===== config.mk =====
export PLATFORM = asap7
export DESIGN_NAME = cpu_sequencer_flat
export DESIGN_NICKNAME = d
export VERILOG_FILES = /design/src/rtl/cpu_seq_if.sv /design/src/rtl/cpu_sequencer.sv /design/src/flat_wrapper.sv
export SDC_FILE = /design/constraint.sdc
export NUM_CORES = 1
export LEC_CHECK = 0
export ABC_AREA = 1
export BUFFER_PORTS_ARGS = -buffer_cell BUFx2_ASAP7_75t_R
export CORE_ASPECT_RATIO = 1.5
export CORE_MARGIN = 1.2
export CORE_UTILIZATION = 43
export CORNER = TC
export CTS_BUF_LIST = BUFx16f_ASAP7_75t_R
export CTS_CLUSTER_DIAMETER = 20
export DETAILED_ROUTE_END_ITERATION = 16
export GPL_TIMING_DRIVEN = 0
export PLACE_DENSITY_LB_ADDON = 0.12
export SLEW_MARGIN = 20
export SYNTH_ARGS = -nofsm -noshare
export SYNTH_HDL_FRONTEND = slang
export SYNTH_SLANG_ARGS = --single-unit

===== constraint.sdc =====
# times in ps, capacitances in fF
create_clock -name clk -period 260 [get_ports clk]
set_clock_uncertainty 15 [all_clocks]
set_input_delay 39 -clock clk [delete_from_list [all_inputs] [get_ports clk]]
set_output_delay 39 -clock clk [all_outputs]
set_load 2 [all_outputs]

===== src/rtl/cpu_seq_if.sv =====
// Sequencer-side bundle: decoder results and memory ack in, datapath strobes and status out.
// master drives the decoder/memory side, slave is the sequencer itself.
interface cpu_seq_if;
    logic        run;
    logic        branch_inst;
    logic        data_inst;
    logic        load_inst;
    logic        cond_pass;
    logic        set_flags;
    logic        mem_ack;
    logic        ir_load;
    logic        pc_en;
    logic        pc_sel;
    logic        reg_we;
    logic        flag_we;
    logic        mem_req;
    logic        retire;
    logic        fault;
    logic [2:0]  state;
    logic [31:0] instr_retired;
    logic [31:0] stall_cycles;

    modport master (
        output run, branch_inst, data_inst, load_inst, cond_pass, set_flags, mem_ack,
        input  ir_load, pc_en, pc_sel, reg_we, flag_we, mem_req, retire, fault, state,
               instr_retired, stall_cycles
    );

    modport slave (
        input  run, branch_inst, data_inst, load_inst, cond_pass, set_flags, mem_ack,
        output ir_load, pc_en, pc_sel, reg_we, flag_we, mem_req, retire, fault, state,
               instr_retired, stall_cycles
    );
endinterface


===== src/rtl/cpu_sequencer.sv =====
// Multi-cycle FETCH/DECODE/EXEC/MEM/WB control FSM for the ARM-subset core.
// Define CPU_SEQ_PERF_COUNT_EN to build the retired-instruction and MEM-stall counters.
module cpu_sequencer #(
    parameter int MEM_TIMEOUT = 16
) (
    input  logic      clk,
    input  logic      reset,
    cpu_seq_if.slave  bus
);
    typedef enum logic [2:0] {
        S_FETCH  = 3'd0,
        S_DECODE = 3'd1,
        S_EXEC   = 3'd2,
        S_MEM    = 3'd3,
        S_WB     = 3'd4,
        S_FAULT  = 3'd7
    } state_e;

    localparam int WAIT_W = $clog2(MEM_TIMEOUT + 1);
    localparam logic [WAIT_W-1:0] WAIT_LAST = WAIT_W'(MEM_TIMEOUT - 1);

    state_e            state_q, state_d;
    logic [WAIT_W-1:0] wait_q, wait_d;

    logic ir_load, pc_en, pc_sel, reg_we, flag_we, mem_req, retire, fault;

    always_comb begin
        // NOTE: every combinational output gets a default first so no path can infer a latch.
        state_d = state_q;
        wait_d  = wait_q;
        ir_load = 1'b0;
        pc_en   = 1'b0;
        pc_sel  = 1'b0;
        reg_we  = 1'b0;
        flag_we = 1'b0;
        mem_req = 1'b0;
        retire  = 1'b0;
        fault   = 1'b0;
        unique case (state_q)
            S_FETCH: begin
                if (bus.run) begin
                    ir_load = 1'b1;
                    state_d = S_DECODE;
                end
            end
            S_DECODE: state_d = S_EXEC;
            S_EXEC: begin
                if (bus.cond_pass && bus.branch_inst) begin
                    pc_en   = 1'b1;
                    pc_sel  = 1'b1;
                    retire  = 1'b1;
                    state_d = S_FETCH;
                end else if (bus.cond_pass && bus.load_inst) begin
                    wait_d  = '0;
                    state_d = S_MEM;
                end else if (bus.cond_pass && bus.data_inst) begin
                    state_d = S_WB;
                end else begin
                    // Condition failed or no class decoded: retire as a NOP.
                    pc_en   = 1'b1;
                    retire  = 1'b1;
                    state_d = S_FETCH;
                end
            end
            S_MEM: begin
                mem_req = 1'b1;
                if (bus.mem_ack) begin
                    state_d = S_WB;
                end else if (wait_q == WAIT_LAST) begin
                    state_d = S_FAULT;
                end else begin
                    wait_d = wait_q + 1'b1;
                end
            end
            S_WB: begin
                reg_we  = 1'b1;
                flag_we = bus.data_inst & bus.set_flags;
                pc_en   = 1'b1;
                retire  = 1'b1;
                state_d = S_FETCH;
            end
            S_FAULT: fault = 1'b1;
            default: state_d = S_FETCH;
        endcase
    end

    // NOTE: sequential state uses non-blocking assignments so every register samples pre-edge values.
    always_ff @(posedge clk) begin
        if (reset) begin
            state_q <= S_FETCH;
            wait_q  <= '0;
        end else begin
            state_q <= state_d;
            wait_q  <= wait_d;
        end
    end

    assign bus.ir_load = ir_load;
    assign bus.pc_en   = pc_en;
    assign bus.pc_sel  = pc_sel;
    assign bus.reg_we  = reg_we;
    assign bus.flag_we = flag_we;
    assign bus.mem_req = mem_req;
    assign bus.retire  = retire;
    assign bus.fault   = fault;
    assign bus.state   = state_q;

`ifdef CPU_SEQ_PERF_COUNT_EN
    logic [31:0] retired_q, stall_q;

    always_ff @(posedge clk) begin
        if (reset) begin
            retired_q <= '0;
            stall_q   <= '0;
        end else begin
            if (retire)                retired_q <= retired_q + 32'd1;
            if (mem_req && !bus.mem_ack) stall_q <= stall_q + 32'd1;
        end
    end

    assign bus.instr_retired = retired_q;
    assign bus.stall_cycles  = stall_q;
`else
    assign bus.instr_retired = 32'h0;
    assign bus.stall_cycles  = 32'h0;
`endif
endmodule


===== src/flat_wrapper.sv =====
// flat-port wrapper written by rule: the top's interface ports become plain ports
module cpu_sequencer_flat 
#(
    parameter int MEM_TIMEOUT = 16
)
  (clk, reset, bus_run, bus_branch_inst, bus_data_inst, bus_load_inst, bus_cond_pass, bus_set_flags, bus_mem_ack, bus_ir_load, bus_pc_en, bus_pc_sel, bus_reg_we, bus_flag_we, bus_mem_req, bus_retire, bus_fault, bus_state, bus_instr_retired, bus_stall_cycles);
  cpu_seq_if bus_i ();
  input  logic clk;
  input  logic reset;
  input wire logic [$bits(bus_i.run)-1:0] bus_run;
  input wire logic [$bits(bus_i.branch_inst)-1:0] bus_branch_inst;
  input wire logic [$bits(bus_i.data_inst)-1:0] bus_data_inst;
  input wire logic [$bits(bus_i.load_inst)-1:0] bus_load_inst;
  input wire logic [$bits(bus_i.cond_pass)-1:0] bus_cond_pass;
  input wire logic [$bits(bus_i.set_flags)-1:0] bus_set_flags;
  input wire logic [$bits(bus_i.mem_ack)-1:0] bus_mem_ack;
  output wire logic [$bits(bus_i.ir_load)-1:0] bus_ir_load;
  output wire logic [$bits(bus_i.pc_en)-1:0] bus_pc_en;
  output wire logic [$bits(bus_i.pc_sel)-1:0] bus_pc_sel;
  output wire logic [$bits(bus_i.reg_we)-1:0] bus_reg_we;
  output wire logic [$bits(bus_i.flag_we)-1:0] bus_flag_we;
  output wire logic [$bits(bus_i.mem_req)-1:0] bus_mem_req;
  output wire logic [$bits(bus_i.retire)-1:0] bus_retire;
  output wire logic [$bits(bus_i.fault)-1:0] bus_fault;
  output wire logic [$bits(bus_i.state)-1:0] bus_state;
  output wire logic [$bits(bus_i.instr_retired)-1:0] bus_instr_retired;
  output wire logic [$bits(bus_i.stall_cycles)-1:0] bus_stall_cycles;
  assign bus_i.run = bus_run;
  assign bus_i.branch_inst = bus_branch_inst;
  assign bus_i.data_inst = bus_data_inst;
  assign bus_i.load_inst = bus_load_inst;
  assign bus_i.cond_pass = bus_cond_pass;
  assign bus_i.set_flags = bus_set_flags;
  assign bus_i.mem_ack = bus_mem_ack;
  assign bus_ir_load = bus_i.ir_load;
  assign bus_pc_en = bus_i.pc_en;
  assign bus_pc_sel = bus_i.pc_sel;
  assign bus_reg_we = bus_i.reg_we;
  assign bus_flag_we = bus_i.flag_we;
  assign bus_mem_req = bus_i.mem_req;
  assign bus_retire = bus_i.retire;
  assign bus_fault = bus_i.fault;
  assign bus_state = bus_i.state;
  assign bus_instr_retired = bus_i.instr_retired;
  assign bus_stall_cycles = bus_i.stall_cycles;
  cpu_sequencer #(.MEM_TIMEOUT(MEM_TIMEOUT)) u_core (.clk(clk), .reset(reset), .bus(bus_i));
endmodule

Word level (Yosys, flattened, before mapping)
Index checks and enable logic that the tools add are counted.

cells by class
  bitwise gates (word level) = 2
  shift-type cells = 0
  eq/ne operators = 12
  $add $sub $neg = 1
  reductions and logical operators = 7
  multiplexer cells = 24
  $mul = 0
  div/mod/pow operators = 0
  order comparisons = 0

operators by type and width
  cell                                                                   count
  5-bit 2-to-1 mux                                                       4
  3-bit 2-to-1 mux                                                       6
  3-bit one-hot mux with 5 select lines                                  1
  1-bit 2-to-1 mux                                                       11
  5-bit one-hot mux with 2 select lines                                  1
  2-bit != test, second input constant                                   4
  3-bit by 2-bit equality test with 1-bit output, second input constant  2
  3-bit equality test, second input constant                             2
  5-bit by 1-bit adder with 5-bit output, second input constant          1
  5-bit by 4-bit equality test with 1-bit output, second input constant  1
  5-bit AND reduction                                                    1
  3-bit by 1-bit equality test with 1-bit output, second input constant  1
  1-bit logical AND                                                      3
  3-bit logical NOT                                                      1
  3-bit by 2-bit != test with 1-bit output, second input constant        1
  3-bit AND reduction                                                    1
  2-bit by 1-bit != test with 1-bit output, second input constant        1
  1-bit one-hot mux with 2 select lines                                  1
  2-bit nonzero test                                                     1
  1-bit AND                                                              1
  1-bit NOT                                                              1

storage, ports and cells
  memories = 0
  bits in latches = 0
  ROM bits = 0
  flip-flop bits (word level) = 8
  RAM bits = 0

Depth between registers and ports, before layout
Gate-level depths: netlist of run 1.

  depth in word-level cells = 5
  mapped depth = 7
  depth with buffers taken out = 6

Worst setup path after synthesis of run 1
Ideal clock, no wire load.

  path type = register to register
  start = register u_core.wait_q[0]
  end = register u_core.wait_q[0]
  required time = 224.8 ps
  setup time = 20.2 ps
  cell stages (with the launch flop) = 6
  data arrival time = 195.9 ps
  path buffers = 0
  period minus slack after synthesis = 231.0 ps
  slack = 29.0 ps
  cells stage by stage = DFFHQNx1 -> NOR2x1 -> NAND3x1 -> NAND2x1 -> AO21x1 -> NOR2x2

on the way
  longest elaborated chain between the ends = 4
  elaborated cells on any way between the ends = 7
  those cells by class = 1 x add/sub; 2 x eq/ne; 3 x mux; 1 x reduce/logical

RTL lines
  what                                    RTL line             RTL
  from (decl)                             cpu_sequencer.sv:23  logic [WAIT_W-1:0] wait_q, wait_d;
  from (signal assigned)                  cpu_sequencer.sv:94  wait_q <= wait_d;
  5-bit by 1-bit adder with 5-bit output  cpu_sequencer.sv:72  wait_d = wait_q + 1'b1;
  5-bit 2-to-1 mux                        cpu_sequencer.sv:69  end else if (wait_q == WAIT_LAST) begin
  5-bit 2-to-1 mux                        cpu_sequencer.sv:67  if (bus.mem_ack) begin
  5-bit one-hot mux with 2 select lines   cpu_sequencer.sv:39  unique case (state_q)

Parallel ways exist; a longest one is shown, timed or not. The select of a mux whose other input is x is not followed.
A chain may end at the register's enable or synchronous reset.

Worst setup path in the final report of run 1
  start = register u_core.state_q[0], in the netlist u_core.bus.state[0]
  end = output port bus_flag_we

on the way
  longest elaborated chain between the ends = 2

RTL lines
  what                    RTL line             RTL
  from (decl)             cpu_sequencer.sv:22  state_e state_q, state_d;
  from (signal assigned)  cpu_sequencer.sv:93  state_q <= state_d;
  3-bit equality test     cpu_sequencer.sv:39
  1-bit 2-to-1 mux        cpu_sequencer.sv:39
  to (decl)               flat_wrapper.sv:21   output wire logic [$bits(bus_i.flag_we)-1:0] bus_flag_we;

Every way passes these cells.

==> impl_metrics.csv, run 1 <==
group,metric,value,unit
detailed_routing,route.antenna.remaining_nets,0,
detailed_routing,drt-pass1-iter-count,2,
critical_path,cp_max_fo,4,
yosys,yosysMostFrequentCell,"BUFx2_ASAP7_75t_R",
finish,num_antenna_cells,0,
yosys,most_instantiated_cells_after_synthesis,"66 x BUFx2_ASAP7_75t_R, 11 x AOI21x1_ASAP7_75t_R, 11 x NAND2x1_ASAP7_75t_R",
clock_tree,number_of_hold_buffers_added_after_cts,0,
finish,flow.area_growth_from_synthesis,48.1,%
finish,design.final.nets,259,
yosys,library_cells_used_by_synthesis,22,
sta,period_minus_slack,251,ps
critical_path,arrival,197,ps
min_path,hold-path-endpoint,"u_core.wait_q[3]",
global_routing,grt_overflow,0,
sta,rsz0062_at_grt,"false",
die,io_pins,84,
power,peakVddDrop,5.56,mV
yosys,synthCells,157,
sta,final_max_slew_viol_count,0,
die,die_width,7.29,um
sta,max_freq,3.98,GHz
power,power.share.clock,0.412,
critical_path,critical_path.reg2reg.endpoint,"u_core.wait_q[0]",
power,power_frac_seq,0.177,
finish,layout-drive-gt1-share,0.448,
clock_tree,tritoncts,"done",
outcome,status,"completed",
critical_path,worstSetupEndpointType,"output port",
critical_path,sort_of_element_at_the_start_of_the_critical_path,"register",
placed_design,gp_congestion,0.472,
clock_tree,cts_num_sinks,8,
yosys,synth-seq-area-share,0.151,
finish,final_util,0.678,
power,power.total,0.000240,W
detailed_routing,dr_total_vias,1202,
yosys,synth_top_flop_cell,"DFFHQNx1_ASAP7_75t_R",
yosys,avgSynthCellArea,0.0984,um^2
detailed_routing,drt_iter0_markers,11,
power,p_sw_frac,0.305,
die,initial_utilization,0.458,
clock_tree,path_clk_slew,7,ps
sta,final.period_utilization,0.967,
power,p_sw,0.0000731,W
clock_tree,cts-htree-levels,1,
critical_path,rr_worst_depth,8,
die,cell_rows,26,
power,pwr-share-comb,0.411,
critical_path,regToRegStartpoint,"u_core.bus.state[0]",
clock_tree,cts_max_path_buffers,2,
power,power-per-cell-area,10500,nW/um^2
placed_design,place.detailed.hpwl,286,um
yosys,post_synthesis_async_set_or_reset_flop_share,0,
yosys,synth_largest_area_cell,"BUFx2_ASAP7_75t_R",
power,power_leakage,23.3,nW
detailed_routing,vias_per_cell,4.01,
min_path,timing.hold.worst.start,"reset",
critical_path,rrSetupSlack,15,ps
yosys,synth_top_area_frac,0.311,
global_routing,global_route_wire_length_before_repair,510,um
sta,relSlewSlack,0.786,
global_routing,grt_pass1_vias,1153,
yosys,yosys_warnings,1,
finish,nFillCells,204,
die,die_y,9.74,um
min_path,worst_hold_path.num_cells,2,
detailed_routing,routedWlPerCell,1.08,um
power,cellInternalPower,0.000167,W
detailed_routing,routed_wl,325,um
yosys,yosys-top-cells-area,"BUFx2_ASAP7_75t_R 31%, DFFHQNx1_ASAP7_75t_R 15%, AOI21x1_ASAP7_75t_R 8.3%, NAND3x1_ASAP7_75t_R 8.3%, NAND2x1_ASAP7_75t_R 6.2%",
die,core_region_area,33.7,um^2
sta,setup_viol_count_final,0,
sta,worst-slew-pin-transition,68.6,ps
die,die_area,71.1,um^2
critical_path,worstPathRequired,206,ps
sta,count_of_endpoints_failing_hold_in_the_final_timing_report,0,
placed_design,port_buffers,18,
run,max-cap-violations,0,
yosys,ys_seq_elements,8,
clock_tree,insertion_delay,34,ps
clock_tree,cts_buffers,3,
global_routing,gr-usage-all-layers,0.0574,
yosys,synthesis.area,15.5,um^2
critical_path,timing.setup.critical_path_class,"register to output port",
min_path,min-delay-path-class,"primary input to register",
sta,fin_setup_tns,0,ps
global_routing,maximum_number_of_pins_on_one_net_before_global_route_repair,8,
detailed_routing,drc,0,
clock_tree,cts_root_buf,"BUFx16f_ASAP7_75t_R",
-- per-layer routing --
metal | global-route usage | wire, um
M2 | 0.0914 | 95
M3 | 0.109 | 147
M4 | 0.0401 | 47
M5 | 0.0425 | 34
M6 | 0 | 0
M7 | 0 | 0
-- flip-flops by register name (all words and copies together) (netlist names) --
name,flops
u_core.bus.state,3
u_core.wait_q,5
-- worst max-delay path by stage --
stage	startpoint	endpoint	slack, ps
floorplan	u_core.wait_q[0]	u_core.wait_q[0]	29
global placement	u_core.wait_q[0]	u_core.wait_q[0]	16
detailed placement	u_core.wait_q[0]	u_core.wait_q[0]	16
CTS	u_core.bus.state[0]	bus_flag_we	1
global route	u_core.bus.state[0]	bus_flag_we	1
finish	u_core.bus.state[0]	bus_flag_we	9
-- power by group through the flow --
stage | clock, W | sequential (W) | combinational [W]
after CTS | 0.000100 | 0.0000426 | 0.0000973
final | 0.0000989 | 0.0000426 | 0.0000986
after global placement | 0 | 0.0000432 | 0.0000857
after global routing | 0.000102 | 0.0000427 | 0.000104
after detailed placement | 0 | 0.0000432 | 0.0000858
after floorplan | 0 | 0.0000431 | 0.0000736
-- critical path, stage by stage, from the launching register on --
cell	delay, ps
DFFHQNx1_ASAP7_75t_R	51
BUFx6f_ASAP7_75t_R	22
BUFx6f_ASAP7_75t_R	18
AND3x1_ASAP7_75t_R	26
AND3x1_ASAP7_75t_R	26
BUFx3_ASAP7_75t_R	19
-- area by class of cell --
| class | instances | area [um^2] | share of cell area |
|---|---|---|---|
| plain buffers | 68 | 5.18 | 0.226 |
| clock buffers | 3 | 0.962 | 0.0420 |
| inverters | 14 | 0.729 | 0.0318 |
| multi-input cells | 65 | 7.28 | 0.318 |
| flip-flops and latches | 8 | 2.33 | 0.102 |
| well taps | 52 | 1.52 | 0.0662 |
| tie cells | 64 | 2.80 | 0.122 |
| repair buffers | 26 | 2.10 | 0.0917 |
-- metrics by stage --
stage	setup slack, ps	hold slack [ps]	cells	instance area [um^2]
floorplan	29.0	47.0	220	18.2
global placement	15.7	51.3	290	21.0
detailed placement	15.8	51.6	290	21.0
CTS	1.44	14.4	301	22.9
global route	1.13	16.3	300	22.9
finish	8.64	15.2	300	22.9
-- cell families (layout without fill, tap and decap cells) --
logic type,count (synthesis),after routing,synth area share
simple gates,45,45,0.317
flops,8,8,0.151
xor+xnor,1,1,0.0104
buf+inv,83,111,0.384
other cells,1,64,0.00283
compound gates,19,19,0.135
-- repair_timing --
item,4_1_cts,5_1_grt
resized for setup,5,3
pin swaps,3,3
setup endpoints to repair,1,4
setup buffers,8,0
-- cells in the final DEF, fill, tap and decap left out --
master and n:
DFFHQNx1_ASAP7_75t_R 8, AND3x1_ASAP7_75t_R 7, BUFx16f_ASAP7_75t_R 3, AOI21x1_ASAP7_75t_R 11
NOR2x2_ASAP7_75t_R 3, NAND2x2_ASAP7_75t_R 1, OR3x1_ASAP7_75t_R 2, XNOR2x2_ASAP7_75t_R 1
INVx1_ASAP7_75t_R 10, INVx4_ASAP7_75t_R 2, TIELOx1_ASAP7_75t_R 64, NOR3x1_ASAP7_75t_R 1
NAND2x1_ASAP7_75t_R 11, BUFx2_ASAP7_75t_R 81, AO32x1_ASAP7_75t_R 1, AO21x1_ASAP7_75t_R 4
BUFx3_ASAP7_75t_R 9, OAI21x1_ASAP7_75t_R 2, OA21x2_ASAP7_75t_R 1, NOR2x1_ASAP7_75t_R 8
NAND3x1_ASAP7_75t_R 8, INVx2_ASAP7_75t_R 2, NOR3x2_ASAP7_75t_R 1, AND2x2_ASAP7_75t_R 3
BUFx6f_ASAP7_75t_R 4
Power figures use the tool's default switching activity.
==> inputs of run 2 (changes only) <==
ABC_AREA = unset   (was 1)
CORE_UTILIZATION = 41   (was 43)
PLACE_DENSITY = 0.91   (was unset)
PLACE_DENSITY_LB_ADDON = unset   (was 0.12)
==> run 2 against run 1 <==
Effect of this change: cell count is 5.7% lower; wire length is 1.5% lower; total power is 23% lower; first-iteration DRC count is 110% higher; flip-flop and latch count stayed put; critical endpoint is now u_core.wait_q[2]; largest power group unchanged.
==> impl_metrics.csv, run 2 <==
group,metric,value,unit
outcome,status,"completed",
finish,layout-drive-gt1-share,0.515,
die,cell_rows,25,
sta,fin_setup_tns,0,ps
detailed_routing,drt_iter0_markers,23,
finish,design.final.nets,244,
placed_design,gp_congestion,0.506,
power,power_frac_seq,0.208,
yosys,synth_top_flop_cell,"DFFHQNx1_ASAP7_75t_R",
detailed_routing,routedWlPerCell,1.13,um
yosys,ys_seq_elements,8,
global_routing,grt_overflow,0,
clock_tree,insertion_delay,34,ps
yosys,yosys-top-cells-area,"BUFx2_ASAP7_75t_R 35%, DFFHQNx1_ASAP7_75t_R 17%, NOR2x1_ASAP7_75t_R 4.5%, INVx1_ASAP7_75t_R 3.6%, AOI21x1_ASAP7_75t_R 3.5%",
critical_path,rr_worst_depth,6,
power,pwr-share-comb,0.256,
critical_path,arrival,265,ps
die,die_y,9.43,um
yosys,yosys_warnings,1,
sta,rsz0062_at_grt,"true",
yosys,synthesis.area,13.5,um^2
yosys,synthCells,142,
power,p_sw,0.0000450,W
sta,fin_ws,2.37,ps
sta,worst-slew-pin-transition,40.1,ps
clock_tree,cts_num_sinks,8,
sta,final.period_utilization,0.991,
critical_path,cp_max_fo,6,
finish,num_antenna_cells,0,
finish,mostFrequentLayoutCells,"80 x BUFx2_ASAP7_75t_R, 64 x TIELOx1_ASAP7_75t_R, 11 x INVx1_ASAP7_75t_R, 10 x BUFx3_ASAP7_75t_R",
min_path,min-delay-path-class,"primary input to register",
finish,largest_reg_flops,5,
power,power_leakage,23.7,nW
yosys,synth_top_area_frac,0.351,
yosys,most_instantiated_cells_after_synthesis,"65 x BUFx2_ASAP7_75t_R, 11 x INVx1_ASAP7_75t_R, 8 x DFFHQNx1_ASAP7_75t_R",
detailed_routing,drc,0,
die,io_pins,84,
sta,relSlewSlack,0.875,
global_routing,global_route_wire_length_before_repair,502,um
clock_tree,cts-htree-levels,1,
detailed_routing,drt-pass1-iter-count,2,
clock_tree,number_of_hold_buffers_added_after_cts,0,
sta,count_of_endpoints_failing_hold_in_the_final_timing_report,0,
placed_design,place.detailed.hpwl,278,um
sta,period_minus_slack,258,ps
run,max-cap-violations,0,
global_routing,grt_pass1_vias,1114,
detailed_routing,routed_wl,320,um
finish,max_flop_register,"u_core.wait_q",
yosys,synth-seq-area-share,0.173,
min_path,timing.hold.worst.start,"reset",
sta,final_max_slew_viol_count,0,
power,power.share.clock,0.537,
yosys,avgSynthCellArea,0.0952,um^2
yosys,library_cells_used_by_synthesis,31,
power,power-per-cell-area,8810,nW/um^2
die,die_width,7.09,um
placed_design,port_buffers,18,
finish,final_common_cell,"BUFx2_ASAP7_75t_R",
power,peakVddDrop,5.92,mV
clock_tree,path_clk_slew,7,ps
sta,max_freq,3.88,GHz
yosys,post_synthesis_async_set_or_reset_flop_share,0,
critical_path,timing.setup.critical_path_class,"register to register",
yosys,synth_largest_area_cell,"BUFx2_ASAP7_75t_R",
placed_design,setup_ws_pre_cts,-4.37,ps
detailed_routing,dr_total_vias,1196,
yosys,yosysMostFrequentCell,"BUFx2_ASAP7_75t_R",
die,initial_utilization,0.431,
critical_path,regToRegStartpoint,"u_core.bus.state[1]",
power,cellInternalPower,0.000139,W
critical_path,worstPathRequired,267,ps
finish,flow.area_growth_from_synthesis,54.5,%
clock_tree,cts_buffers,3,
power,p_sw_frac,0.244,
critical_path,sort_of_element_at_the_start_of_the_critical_path,"register",
detailed_routing,vias_per_cell,4.23,
critical_path,worstSetupEndpointType,"register",
global_routing,gr-usage-all-layers,0.0607,
detailed_routing,route.antenna.remaining_nets,0,
min_path,hold-path-endpoint,"u_core.bus.state[0]",
die,core_region_area,31.3,um^2
global_routing,maximum_number_of_pins_on_one_net_before_global_route_repair,9,
sta,setup_viol_count_final,0,
clock_tree,cts_max_path_buffers,2,
clock_tree,cts_root_buf,"BUFx16f_ASAP7_75t_R",
die,die_area,66.8,um^2
min_path,worst_hold_path.num_cells,2,
critical_path,rrSetupSlack,2,ps
clock_tree,tritoncts,"done",
critical_path,critical_path.reg2reg.endpoint,"u_core.wait_q[2]",
## run 2: cell count changes after synthesis, moves of 3 or more
cell,delta
AND3x1_ASAP7_75t_R,-4
AOI21x1_ASAP7_75t_R,-7
NAND2x1_ASAP7_75t_R,-8
NAND3x1_ASAP7_75t_R,-8
NOR2x2_ASAP7_75t_R,-3
OA211x2_ASAP7_75t_R,+4
## run 2: layout make-up
cell class	instances	area (um^2)
fill	181	10.5
clock buffer	3	0.962
buffer	70	5.45
tie	64	2.80
timing repair buffer	26	2.10
multi-input combinational	49	5.12
sequential	8	2.35
tap	50	1.46
inverter	13	0.642
## run 2: cell families after synthesis
group           after synthesis  share of synthesized area
other cells                   1                    0.00324
xor+xnor                      1                     0.0119
compound gates               18                      0.148
flops                         8                      0.173
buf+inv                      84                      0.450
simple gates                 30                      0.215
## run 2: repair_timing
item / in CTS / in global routing
endpoints found under the hold margin: 0 / 0
setup buffers: 4 / 4
endpoints found under the setup margin: 2 / 5
gates resized for setup: 2 / 4
pin swaps: 2 / 2
## run 2: worst max-delay path: stages (launching register included)
cell	delay (ps)
DFFHQNx1_ASAP7_75t_R	50
BUFx6f_ASAP7_75t_R	25
BUFx6f_ASAP7_75t_R	19
OR4x2_ASAP7_75t_R	49
OAI21x1_ASAP7_75t_R	22
AND5x1_ASAP7_75t_R	45
OR3x2_ASAP7_75t_R	19
## run 2: per-stage QoR
stage | cell area, um^2 | hold slack, ps | power [W] | instances | util
after floorplan | 16.3 | 39.4 | 0.0000776 | 205 | -
after global placement | 19.0 | 41.2 | 0.0000825 | 273 | 0.607
after detailed placement | 19.0 | 41.4 | 0.0000826 | 273 | 0.607
after CTS | 20.5 | 4.32 | 0.000183 | 280 | 0.653
after global routing | 20.9 | 6.16 | 0.000190 | 283 | 0.666
final | 20.9 | 5.93 | 0.000184 | 283 | 0.666
## run 2: metal layers
| layer | global-route usage | routed length [um] | part of all wire |
|---|---|---|---|
| M2 | 0.0959 | 91 | 0.28 |
| M3 | 0.109 | 135 | 0.42 |
| M4 | 0.0622 | 69 | 0.22 |
| M5 | 0.0347 | 24 | 0.075 |
| M6 | 0 | 0 | 0 |
| M7 | 0 | 0 | 0 |
## run 2: worst max-delay path by stage
stage                         from                to  slack, ps  depth (start not counted)
6_report       u_core.bus.state[1]  u_core.wait_q[2]          2                          6
5_1_grt        u_core.bus.state[1]  u_core.wait_q[2]         -4                          6
4_1_cts        u_core.bus.state[1]        bus_retire         -1                          6
3_5_place_dp   u_core.bus.state[2]  u_core.wait_q[2]         -4                          6
3_3_place_gp   u_core.bus.state[2]  u_core.wait_q[2]         -3                          6
2_1_floorplan  u_core.bus.state[2]  u_core.wait_q[2]          5                          6
## run 2: power groups by stage
stage | Combinational [W] | Sequential, W | Clock (W)
after floorplan | 0.0000389 | 0.0000387 | 0
after global placement | 0.0000438 | 0.0000387 | 0
after detailed placement | 0.0000439 | 0.0000387 | 0
after CTS | 0.0000448 | 0.0000382 | 0.000100
after global routing | 0.0000499 | 0.0000382 | 0.000101
final | 0.0000470 | 0.0000382 | 0.0000988
